$ cat src/rtl/mem_sram_ctrl.sv
// mem_sram_ctrl: MEM-stage controller that turns 32-bit loads/stores into two
// 16-bit SRAM half-accesses (low half, then high half), each held for
// WAIT_CYCLES cycles, and stalls the pipeline until the access completes.
//
// Optional feature: define SRAM_READ_CACHE_EN to compile in a one-entry read
// cache (valid, word tag, data) that answers repeated loads in zero cycles.
//
// Parameters:
//   WAIT_CYCLES  cycles each half-access is held (2..15)
// Ports:
//   clk          clock, rising edge
//   rst          synchronous active-high reset
//   wr_en        store request
//   rd_en        load request (ignored when wr_en is also high)
//   address      byte address; SRAM window starts at byte 1024
//   write_data   store data
//   read_data    load result, valid while ready=1 after a read
//   ready        access complete / controller free
//   freeze       pipeline stall = (rd_en|wr_en) & ~ready
//   sram_addr    SRAM half-word address
//   sram_dq_out  SRAM write data
//   sram_dq_in   SRAM read data
//   sram_dq_oe   drive enable for sram_dq_out
//   sram_we_n    SRAM write strobe, active-low
module mem_sram_ctrl #(
  parameter int unsigned WAIT_CYCLES = 2
) (
  input  logic        clk,
  input  logic        rst,
  input  logic        wr_en,
  input  logic        rd_en,
  input  logic [31:0] address,
  input  logic [31:0] write_data,
  output logic [31:0] read_data,
  output logic        ready,
  output logic        freeze,
  output logic [17:0] sram_addr,
  output logic [15:0] sram_dq_out,
  input  logic [15:0] sram_dq_in,
  output logic        sram_dq_oe,
  output logic        sram_we_n
);

  localparam int unsigned CNT_W  = 4;
  localparam int unsigned WORD_W = 17;
  localparam logic [31:0] BASE_ADDR = 32'd1024;
  localparam logic [CNT_W-1:0] CNT_LAST = CNT_W'(WAIT_CYCLES - 1);

  typedef enum logic [1:0] {
    S_IDLE,
    S_LOW,
    S_HIGH,
    S_DONE
  } state_e;

  state_e              state_q;
  logic [CNT_W-1:0]    cnt_q;
  logic                op_wr_q;
  logic [WORD_W-1:0]   word_q;
  logic [31:0]         wdata_q;
  logic [31:0]         read_data_q;
  logic [17:0]         sram_addr_q;
  logic [15:0]         sram_dq_out_q;
  logic                sram_dq_oe_q;
  logic                sram_we_n_q;

  logic [31:0]         eff_c;
  logic [WORD_W-1:0]   word_c;
  logic                req_c;
  logic                last_c;
  logic                hold_end_c;
  logic                cache_hit_c;
  logic                unused_eff_c;

  // Address translation into the SRAM word space
  assign eff_c        = address - BASE_ADDR;
  assign word_c       = eff_c[18:2];
  assign unused_eff_c = ^{eff_c[31:19], eff_c[1:0]};

  assign req_c      = wr_en | rd_en;
  assign last_c     = (cnt_q == CNT_LAST);
  // Next cycle is the last of the phase: release we_n so data is held past it
  assign hold_end_c = ((cnt_q + CNT_W'(1)) == CNT_LAST);

`ifdef SRAM_READ_CACHE_EN
  logic              cache_vld_q;
  logic [WORD_W-1:0] cache_tag_q;
  logic [31:0]       cache_data_q;

  // A simultaneous write wins, so only a pure load may hit
  assign cache_hit_c = (state_q == S_IDLE) & rd_en & ~wr_en & cache_vld_q &
                       (cache_tag_q == word_c);

  // Fill on read completion, keep coherent on a matching write completion
  always_ff @(posedge clk) begin
    if (rst) begin
      cache_vld_q  <= 1'b0;
      cache_tag_q  <= '0;
      cache_data_q <= '0;
    end else if (state_q == S_DONE) begin
      if (!op_wr_q) begin
        cache_vld_q  <= 1'b1;
        cache_tag_q  <= word_q;
        cache_data_q <= read_data_q;
      end else if (cache_vld_q && (cache_tag_q == word_q)) begin
        cache_data_q <= wdata_q;
      end
    end
  end

  assign read_data = cache_hit_c ? cache_data_q : read_data_q;
`else
  assign cache_hit_c = 1'b0;
  assign read_data   = read_data_q;
`endif

  assign ready  = (state_q == S_DONE) |
                  ((state_q == S_IDLE) & (~req_c | cache_hit_c));
  assign freeze = req_c & ~ready;

  assign sram_addr   = sram_addr_q;
  assign sram_dq_out = sram_dq_out_q;
  assign sram_dq_oe  = sram_dq_oe_q;
  assign sram_we_n   = sram_we_n_q;

  // Access sequencer; SRAM pins are registered and set up one edge ahead
  always_ff @(posedge clk) begin
    if (rst) begin
      state_q       <= S_IDLE;
      cnt_q         <= '0;
      op_wr_q       <= 1'b0;
      word_q        <= '0;
      wdata_q       <= '0;
      read_data_q   <= '0;
      sram_addr_q   <= '0;
      sram_dq_out_q <= '0;
      sram_dq_oe_q  <= 1'b0;
      sram_we_n_q   <= 1'b1;
    end else begin
      case (state_q)
        S_IDLE: begin
          if (req_c && !cache_hit_c) begin
            state_q     <= S_LOW;
            cnt_q       <= '0;
            op_wr_q     <= wr_en;
            word_q      <= word_c;
            wdata_q     <= write_data;
            sram_addr_q <= {word_c, 1'b0};
            if (wr_en) begin
              sram_dq_out_q <= write_data[15:0];
              sram_dq_oe_q  <= 1'b1;
              sram_we_n_q   <= 1'b0;
            end else begin
              sram_dq_oe_q  <= 1'b0;
              sram_we_n_q   <= 1'b1;
            end
          end
        end

        S_LOW: begin
          if (last_c) begin
            state_q     <= S_HIGH;
            cnt_q       <= '0;
            sram_addr_q <= {word_q, 1'b1};
            if (op_wr_q) begin
              sram_dq_out_q <= wdata_q[31:16];
              sram_we_n_q   <= 1'b0;
            end else begin
              read_data_q[15:0] <= sram_dq_in;
            end
          end else begin
            cnt_q       <= cnt_q + CNT_W'(1);
            sram_we_n_q <= ~op_wr_q | hold_end_c;
          end
        end

        S_HIGH: begin
          if (last_c) begin
            state_q      <= S_DONE;
            cnt_q        <= '0;
            sram_dq_oe_q <= 1'b0;
            sram_we_n_q  <= 1'b1;
            if (!op_wr_q) begin
              read_data_q[31:16] <= sram_dq_in;
            end
          end else begin
            cnt_q       <= cnt_q + CNT_W'(1);
            sram_we_n_q <= ~op_wr_q | hold_end_c;
          end
        end

        S_DONE: begin
          state_q <= S_IDLE;
        end

        default: begin
          state_q <= S_IDLE;
        end
      endcase
    end
  end

endmodule
$ cat config.mk
export PLATFORM = ihp-sg13g2
export DESIGN_NAME = mem_sram_ctrl
export DESIGN_NICKNAME = d
export VERILOG_FILES = /design/src/rtl/mem_sram_ctrl.sv
export SDC_FILE = /design/constraint.sdc
export NUM_CORES = 1
export LEC_CHECK = 0
export BUFFER_PORTS_ARGS = -buffer_cell sg13g2_buf_4
export CORE_MARGIN = 18
export CORE_UTILIZATION = 54
export CTS_CLUSTER_DIAMETER = 50
export DETAILED_ROUTE_END_ITERATION = 10
export GPL_ROUTABILITY_DRIVEN = 0
export PLACE_DENSITY = 0.82
export RECOVER_POWER = 25
export SETUP_SLACK_MARGIN = 0.15
export SLEW_MARGIN = 10
export SYNTH_ARGS = -nofsm -noshare
export SYNTH_HDL_FRONTEND = slang
export SYNTH_SLANG_ARGS = --single-unit
$ cat constraint.sdc
create_clock -name clk -period 1.5 [get_ports clk]
set_input_delay 0.075 -clock clk [delete_from_list [all_inputs] [get_ports clk]]
set_output_delay 0.075 -clock clk [all_outputs]
set_load 0.02 [all_outputs]
==> results of run 1 <==
-- state kept, by name (all words and copies together), names as in the netlist --
name and cells:
cnt_q 4, sram_dq_oe 1, read_data 32, state_q 2
word_q 17, wdata_q 16, sram_dq_out 16, sram_addr 18
sram_we_n 1, op_wr_q 1
-- worst max path at each step --
| stage | from | to | slack, ns |
|---|---|---|---|
| after floorplan | state_q[1] | read_data[10] | 0.38 |
| after global placement | cnt_q[0] | sram_dq_out[13] | 0.22 |
| after detailed placement | state_q[1] | read_data[18] | 0.17 |
| after CTS | cnt_q[0] | sram_dq_out[14] | 0.15 |
| after global routing | state_q[1] | sram_dq_out[11] | 0.1 |
| final | state_q[1] | op_wr_q | 0.21 |
-- worst register-to-register path, stage by stage, from the launching register on --
cell and delay, ns:
dfrbpq_1 0.21, buf_2 0.14, nor2_1 0.10, buf_1 0.14
nand2_1 0.07, a22oi_1 0.08, dlygate4sd3_1 0.39, nor2_1 0.04
-- what timing repair did --
item / in CTS / in global routing
setup buffers: 1 / 7
resized for setup: 0 / 15
gates cloned: 0 / 0
hold endpoints to repair: 65 / 0
pin swaps: 1 / 3
hold buffers: 44 / 0
setup endpoints to repair: 1 / 64
-- metal layers --
layer / global-route usage / wire [um] / vias to the layer above / part of all wire
Metal5: 0 / 0 / - / 0
Metal4: 0.00310 / 902 / 0 / 0.040
Metal1: - / - / 2679 / -
Metal3: 0.149 / 9090 / 159 / 0.40
Metal2: 0.281 / 12800 / 2364 / 0.56
-- synth_stat cells (all sizes together), types with 6 or more instances --
master    n  area (sq um)
nor2b    22           203
a21oi    89           862
o21ai    23           209
nand2   152          1140
a21o      9           114
buf      54           508
and2     11          99.8
nor2     18           131
a221oi   12           174
nand3     6          54.4
dfrbpq  108          5290
nand2b    9          87.1
nand4    13           142
mux2     18           327
nor3     27           252
-- per-stage QoR --
| stage | utilization | std cells | total power, mW | area [sq um] | hold WS [ns] |
|---|---|---|---|---|---|
| 3_3_place_gp | 0.713 | 864 | 5.21 | 12800 | 0.244 |
| 4_1_cts | 0.777 | 930 | 6.81 | 13900 | 0.0110 |
| 2_1_floorplan | - | 706 | 4.83 | 10700 | 0.174 |
| 6_report | 0.766 | 937 | 6.79 | 13700 | 0.0203 |
| 3_5_place_dp | 0.713 | 864 | 5.24 | 12800 | 0.247 |
| 5_1_grt | 0.766 | 937 | 7.02 | 13700 | 0.00830 |
-- logic make-up (layout without fill, tap and decap cells) --
group / count (synthesis) / in the layout / synth area share
muxes: 18 / 18 / 0.0329
xor gates and xnor gates: 6 / 6 / 0.00877
DFF: 108 / 108 / 0.533
other: 1 / 108 / 0.000731
and+or+nand+nor: 272 / 272 / 0.232
buffers and inverters: 59 / 290 / 0.0539
AOI/OAI and AO/OA: 135 / 135 / 0.139
-- layout by cell type (no fill, tap or decap), types with 17 or more instances in the layout --
cell type      count
nand2_1          142
tiehi            108
buf_1            108
dfrbpq_1         107
buf_4             97
a21oi_1           79
dlygate4sd3_1     44
nor3_1            26
o21ai_1           23
nor2b_1           21
buf_8             19
mux2_1            18
nor2_1            17
-- cell type report --
type	instances	share of cell area
repair buffers	264	0.225
inverters	5	0.00199
tie cells	108	0.0572
flip-flops and latches	108	0.386
clock inverters	4	0.00159
multi-input cells	431	0.300
clock buffers	17	0.0286
-- power by group through the flow --
stage / sequential (mW) / combinational, mW / clock [mW]
floorplan: 4.32 / 0.514 / 0
global placement: 4.27 / 0.936 / 0
detailed placement: 4.28 / 0.963 / 0
CTS: 4.24 / 1.04 / 1.53
global route: 4.25 / 1.13 / 1.64
finish: 4.24 / 1.03 / 1.52
==> impl_metrics.ini, run 1 <==
[finish]
layout.area.seq_sq_um = 5290
nNetsFinal = 1019
syn_to_final_growth_pct = 38.1
diodes = 0
multi_input_area_sq_um = 4110
fillers = 745
drive_above_1_share = 0.170

[setup_path]
cp.arrival_ns = 1.50
path_class = flip-flop to flip-flop
r2r_start = state_q[1]
worst-path-buf-inv = 3
cpLargestDelayFamily = buffers and inverters
reg2reg_to = op_wr_q
cp_cell_sequence = buf_2 -> nor2_1 -> buf_1 -> nand2_1 -> a22oi_1 -> dlygate4sd3_1 -> nor2_1
r2r_setup_slack_ns = 0.21
critPathMaxFanout = 8
cp.required_ns = 1.71
r2r_cells = 7
worst_path_max_delay_cell = dlygate4sd3_1
crit_cells = 7
worstSetupStartpointType = flip-flop
endpoint_kind = flip-flop
crit_top_cell = nor2_1
critical-path-max-stage-delay_ns = 0.39

[synthesis]
synth_cells = 599
synth_area_sq_um = 9930
synth.distinct_cells = 35
ys_ff_latch = 108
yosys_warnings = 1
ys_seq_area_frac = 0.533
syn_area_per_cell_sq_um = 16.6
ys.flop_type = dfrbpq_1

[pwr]
p_leak_nw = 365
p_int_mw = 5.46
power_frac_comb = 0.152
clock_power_share = 0.224
p_sw_frac = 0.196
vdd_drop_max_v = 0.00796
power_density_nw_per_um2 = 495
switching_power_mw = 1.33
pwr-share-seq = 0.624

[sta]
fin_tns_setup_ns = 0
drv_slew = 0
worstMarginPinSlew_ns = 0.317
drv_fanout = 1
layout_setup_ws_ns = 0.214
finalCritPeriodShare = 0.857
min_period_ns = 1.29
finalHoldViolCount = 0
max-slew-margin-rel = 0.874
setup_viol = 0
clock_skew_ns = 0.00500
rsz0062_at_grt = true
max_clock_freq_mhz = 778

[min_path]
hold_depth = 4
hold_end = word_q[9]
hp-class = input pin to flip-flop
hold_start = address[11]

[floorplan]
die_h_um = 172
io_pins = 154
rows = 35
tapCellCount = 0
die-area_sq_um = 29400
initial_core_util = 0.555
core_area_sq_um = 17900
die_w_um = 172

[global_routing]
grt_pass1_vias = 5206
grt_max_degree = 17
grt_first_pass_wirelength_mm = 35.1
grt_usage = 0.105
antenna_found_initial = 0
overflow = 0

[detailed_routing]
first_pass_iters = 5
drt_iter0_markers = 245
avgRoutedWirePerCell_um = 24.3
drc_errors = 0
routed_wl_mm = 22.8
vias = 5202
via_per_inst = 5.55
final_antenna_net_count = 0

[outcome]
status = finished with violations
violations = max-fanout violations

[placed_design]
port_buffers = 138
hpwl_mm = 17.3
dp_slack_ns = 0.170

[clock_tree]
clock_sinks = 108
cts_tree = built
cts_made_buffers = 17
clk_latency_ns = 0.34
root_buffer = buf_4
htreeDepth = 4
clkTransAtPathRegs_ns = 0.04
cts_buffer_depth = 2

[run]
cap_viol_max_count = 0
Note: power is estimated with default switching activity, not from simulation.
==> run 2, diff against run 1 <==
CORE_ASPECT_RATIO = 1.75   (was not set)
==> run 2 against run 1 <==
Compared with the run above: the run still ends with max-fanout violations unresolved; first-iteration DRC count up 25%; critical endpoint is now sram_addr[8]; fmax up 0.20%; power up 13%; clock power up 59%; largest power group unchanged; via count down 1.1%; sequential power about the same.
==> impl_metrics.ini, run 2 (same netlist as run 1, synthesis figures left out) <==
[clock_tree]
cts_made_buffers = 17
cts_tree = built
clock_sinks = 108
clkTransAtPathRegs_ns = 0.03
clk_latency_ns = 0.30
cts_buffer_depth = 2
htreeDepth = 4
root_buffer = buf_8

[setup_path]
cp-startpoint = state_q[1]
r2r_setup_slack_ns = 0.22
worstSetupStartpointType = flip-flop
r2r_start = state_q[1]
critPathMaxFanout = 8
cp.required_ns = 1.67
path_class = flip-flop to flip-flop
endpoint_kind = flip-flop
reg2reg_to = sram_addr[8]
r2r_cells = 5
cp.arrival_ns = 1.45

[detailed_routing]
routed_wl_mm = 22.4
drt_iter0_markers = 306
drc_errors = 0
via_per_inst = 5.58
final_antenna_net_count = 0
avgRoutedWirePerCell_um = 24.2
first_pass_iters = 4
vias = 5145

[sta]
setup_viol = 0
max-slew-margin-rel = 0.882
min_period_ns = 1.28
rsz0062_at_grt = true
clock_skew_ns = 0.00778
drv_fanout = 1
max_clock_freq_mhz = 779
whs_ns = 0.0193
finalCritPeriodShare = 0.855
finalHoldViolCount = 0
drv_slew = 0
worstMarginPinSlew_ns = 0.296
fin_tns_setup_ns = 0
layout_setup_ws_ns = 0.217

[finish]
final_util = 0.764
diodes = 0
stdcell_area_sq_um = 13900
stdcell_count = 922
nNetsFinal = 1004
layout_common_cells = 142 x nand2_1, 108 x dfrbpq_1, 108 x tiehi
drive_above_1_share = 0.165
largest_reg_flops = 32
fillers = 761
mostFrequentLayoutCell = nand2_1
syn_to_final_growth_pct = 39.7

[global_routing]
overflow = 0
grt_first_pass_wirelength_mm = 35.2
grt_max_degree = 17
antenna_found_initial = 0
grt_usage = 0.106
grt_pass1_vias = 5264

[min_path]
hold_depth = 3
hold_start = wr_en
hold_end = op_wr_q
hp-class = input pin to flip-flop

[placed_design]
port_buffers = 138
dpl-instance-area_sq_um = 12700
dp_slack_ns = 0.227
post-place-cells = 859
hpwl_mm = 17.4

[pwr]
p_leak_nw = 375
total_power_mw = 7.67
vdd_drop_max_v = 0.0356
power_density_nw_per_um2 = 553

[floorplan]
rows = 47
die-area_sq_um = 29800
io_pins = 154
initial_core_util = 0.547
tapCellCount = 0
die_w_um = 139
die_h_um = 215
core_area_sq_um = 18200

[outcome]
status = finished with violations
violations = max-fanout violations

[run]
cap_viol_max_count = 0
run 2: changes by cell type in the layout (fill, tap and decap cells not counted), moves of 3 or more:
cell / change
buf_1: -9
buf_16: +16
buf_4: -3
buf_8: -17
dlygate4sd3_1: -3
run 2: repair_timing:
action / 4_1_cts / 5_1_grt
resized for setup: 0 / 8
pin swaps: 1 / 1
setup endpoints to repair: 1 / 33
setup buffers: 1 / 0
endpoints found under the hold margin: 57 / 0
hold buffers: 41 / 0
run 2: worst max-delay path, cell delays in order (launching register included):
cell and delay (ns):
dfrbpq_1 0.24, nand2b_1 0.21, nor3_2 0.29, buf_1 0.24
nor3_1 0.08, nor3_1 0.10
run 2: cell type report:
| class | instances | area, sq um | area share |
|---|---|---|---|
| clock buffer | 17 | 749 | 0.0540 |
| multi-input combinational | 431 | 4100 | 0.295 |
| tie | 108 | 784 | 0.0565 |
| clock inverter | 4 | 21.8 | 0.00157 |
| sequential | 108 | 5290 | 0.381 |
| inverter | 5 | 27.2 | 0.00196 |
| timing repair buffer | 249 | 2900 | 0.209 |
run 2: worst max-delay path by stage:
stage / end / slack, ns / depth (start not counted)
after global placement: read_data[13] / 0.25 / 5
after global routing: ready / 0.14 / 5
final: sram_addr[8] / 0.22 / 5
after detailed placement: sram_addr[4] / 0.23 / 6
after CTS: sram_dq_out[3] / 0.20 / 6
after floorplan: read_data[10] / 0.38 / 7
run 2: metal layers:
metal   routed length, um  global-route usage  vias to the layer above
Metal1                  -                   -                     2664
Metal2              12400               0.298                     2329
Metal3               9070               0.146                      152
Metal4                930             0.00289                        0
Metal5                  0                   0                        -
run 2: where the power goes:
| part | switching, mW | total (mW) | internal, mW |
|---|---|---|---|
| registers | 0.0780 | 4.24 | 4.17 |
| logic | 0.544 | 1.01 | 0.464 |
| clock network | 0.811 | 2.42 | 1.60 |
| total | 1.43 | 7.67 | 6.23 |
==> run 3, diff against run 2 <==
BUFFER_PORTS_ARGS = not set   (was -buffer_cell sg13g2_buf_4)
CORE_UTILIZATION = 60   (was 54)
DONT_BUFFER_PORTS = 1   (was not set)
PLACE_DENSITY = 0.79   (was 0.82)
==> run 3 against run 2 <==
Compared with the run above: the flow still finishes with violations (max-fanout violations); die area decreased by 7.9%; final cell count decreased by 13%; critical path depth increased by 1; sequential power increased by 2%; global-route usage increased by 0.13 points; first-iteration DRC count decreased by 6.9%; count of clock-buffer cells in the layout unchanged; utilization increased by 2.0 points; register-to-register slack got worse by 0.03 ns; via count decreased by 5.3%; critical path type unchanged; critical endpoint is now sram_dq_out[15]; largest cell class unchanged.
==> impl_metrics.ini, run 3 (same netlist as run 1, synthesis figures left out) <==
[outcome]
status = finished with violations
violations = max-fanout violations

[sta]
worstMarginPinSlew_ns = 0.448
min_period_ns = 1.31
max-slew-margin-rel = 0.822
clock_skew_ns = 0.0123
rsz0062_at_grt = true
fin_tns_setup_ns = 0
max_clock_freq_mhz = 764
setup_viol = 0
finalCritPeriodShare = 0.873
finalHoldViolCount = 0
drv_fanout = 3
drv_slew = 0

[detailed_routing]
vias = 4872
route.metal3.wl_mm = 8.57
dr_wl_metal4_mm = 1.52
drc_errors = 0
avgRoutedWirePerCell_um = 27.9
first_pass_iters = 4
wl_metal2_mm = 12.4
via_per_inst = 6.04
drt_iter0_markers = 285
final_antenna_net_count = 0
routed_wl_mm = 22.5

[finish]
layout.area.seq_sq_um = 5290
syn_to_final_growth_pct = 27.3
diodes = 0
mostFrequentLayoutCell = nand2_1
stdcell_count = 806
drive_above_1_share = 0.0782
fillers = 618
final_util = 0.784
nNetsFinal = 888
largest_reg_flops = 32
multi_input_area_sq_um = 4110
layout_common_cells = 141 x nand2_1, 108 x tiehi, 107 x dfrbpq_1

[clock_tree]
cts_tree = built
clock_sinks = 108
htreeDepth = 4
clkTransAtPathRegs_ns = 0.03
clk_latency_ns = 0.30
cts_buffer_depth = 2
root_buffer = buf_8
cts_made_buffers = 17

[run]
cap_viol_max_count = 0

[setup_path]
cp.arrival_ns = 1.49
worstSetupStartpointType = flip-flop
cp.required_ns = 1.68
endpoint_kind = flip-flop
r2r_setup_slack_ns = 0.19
critPathMaxFanout = 7
path_class = flip-flop to flip-flop

[floorplan]
core_area_sq_um = 16100
die_w_um = 133
rows = 44
die_h_um = 206
tapCellCount = 0
die-area_sq_um = 27500
io_pins = 154
initial_core_util = 0.616

[placed_design]
post-place-cells = 704
port_buffers = 0
hpwl_mm = 15.2

[pwr]
total_power_mw = 7.56
p_leak_nw = 316
vdd_drop_max_v = 0.0119
power_density_nw_per_um2 = 598

[global_routing]
antenna_found_initial = 0
overflow = 0
grt_pass1_vias = 4623
grt_first_pass_wirelength_mm = 32.7
grt_usage = 0.107
grt_max_degree = 119

[min_path]
hp-class = input pin to flip-flop
[run 3: where the power goes]
part / total [mW] / internal, mW / switching (mW)
Sequential: 4.33 / 4.17 / 0.163
Combinational: 0.806 / 0.370 / 0.435
Clock: 2.43 / 1.60 / 0.821
[run 3: per-stage QoR]
step / hold slack (ns) / area, sq um / setup slack, ns
finish: 0.00496 / 12600 / 0.190
global route: -0.00355 / 12600 / 0.112
CTS: -0.142 / 12200 / 0.159
detailed placement: 0.172 / 10600 / 0.179
global placement: 0.173 / 10600 / 0.242
floorplan: 0.174 / 10700 / 0.380
[run 3: critical path, cell delays in order (launching register included)]
cell      delay, ns
dfrbpq_2       0.22
nor2b_2        0.16
buf_1          0.11
nand4_1        0.12
a21o_1         0.21
buf_1          0.19
mux2_1         0.17
[run 3: final timing paths]
kind / from / end / cells after the start
worst max register to register: cnt_q[0] / sram_dq_out[15] / 6
worst max-delay path: cnt_q[0] / sram_dq_out[15] / 6
worst min register to register: word_q[9] / word_q[9] / 2
worst min-delay path: address[10] / word_q[9] / 3
[run 3: what timing repair did]
item,4_1_cts,5_1_grt
hold endpoints to repair,101,86
hold buffers,50,18
endpoints found under the setup margin,0,33
setup buffers,0,13
resized for setup,0,8
[run 3: cell type report]
cell class | instances | share of cell area
clock buffer | 17 | 0.0593
tie | 108 | 0.0620
multi-input combinational | 431 | 0.325
sequential | 108 | 0.419
inverter | 5 | 0.00215
timing repair buffer | 133 | 0.131
clock inverter | 4 | 0.00172
[run 3: routing by layer]
layer,global-route usage,share of wire
Metal2,0.302,0.55
Metal3,0.141,0.38
Metal4,0.00819,0.068
Metal5,0,0
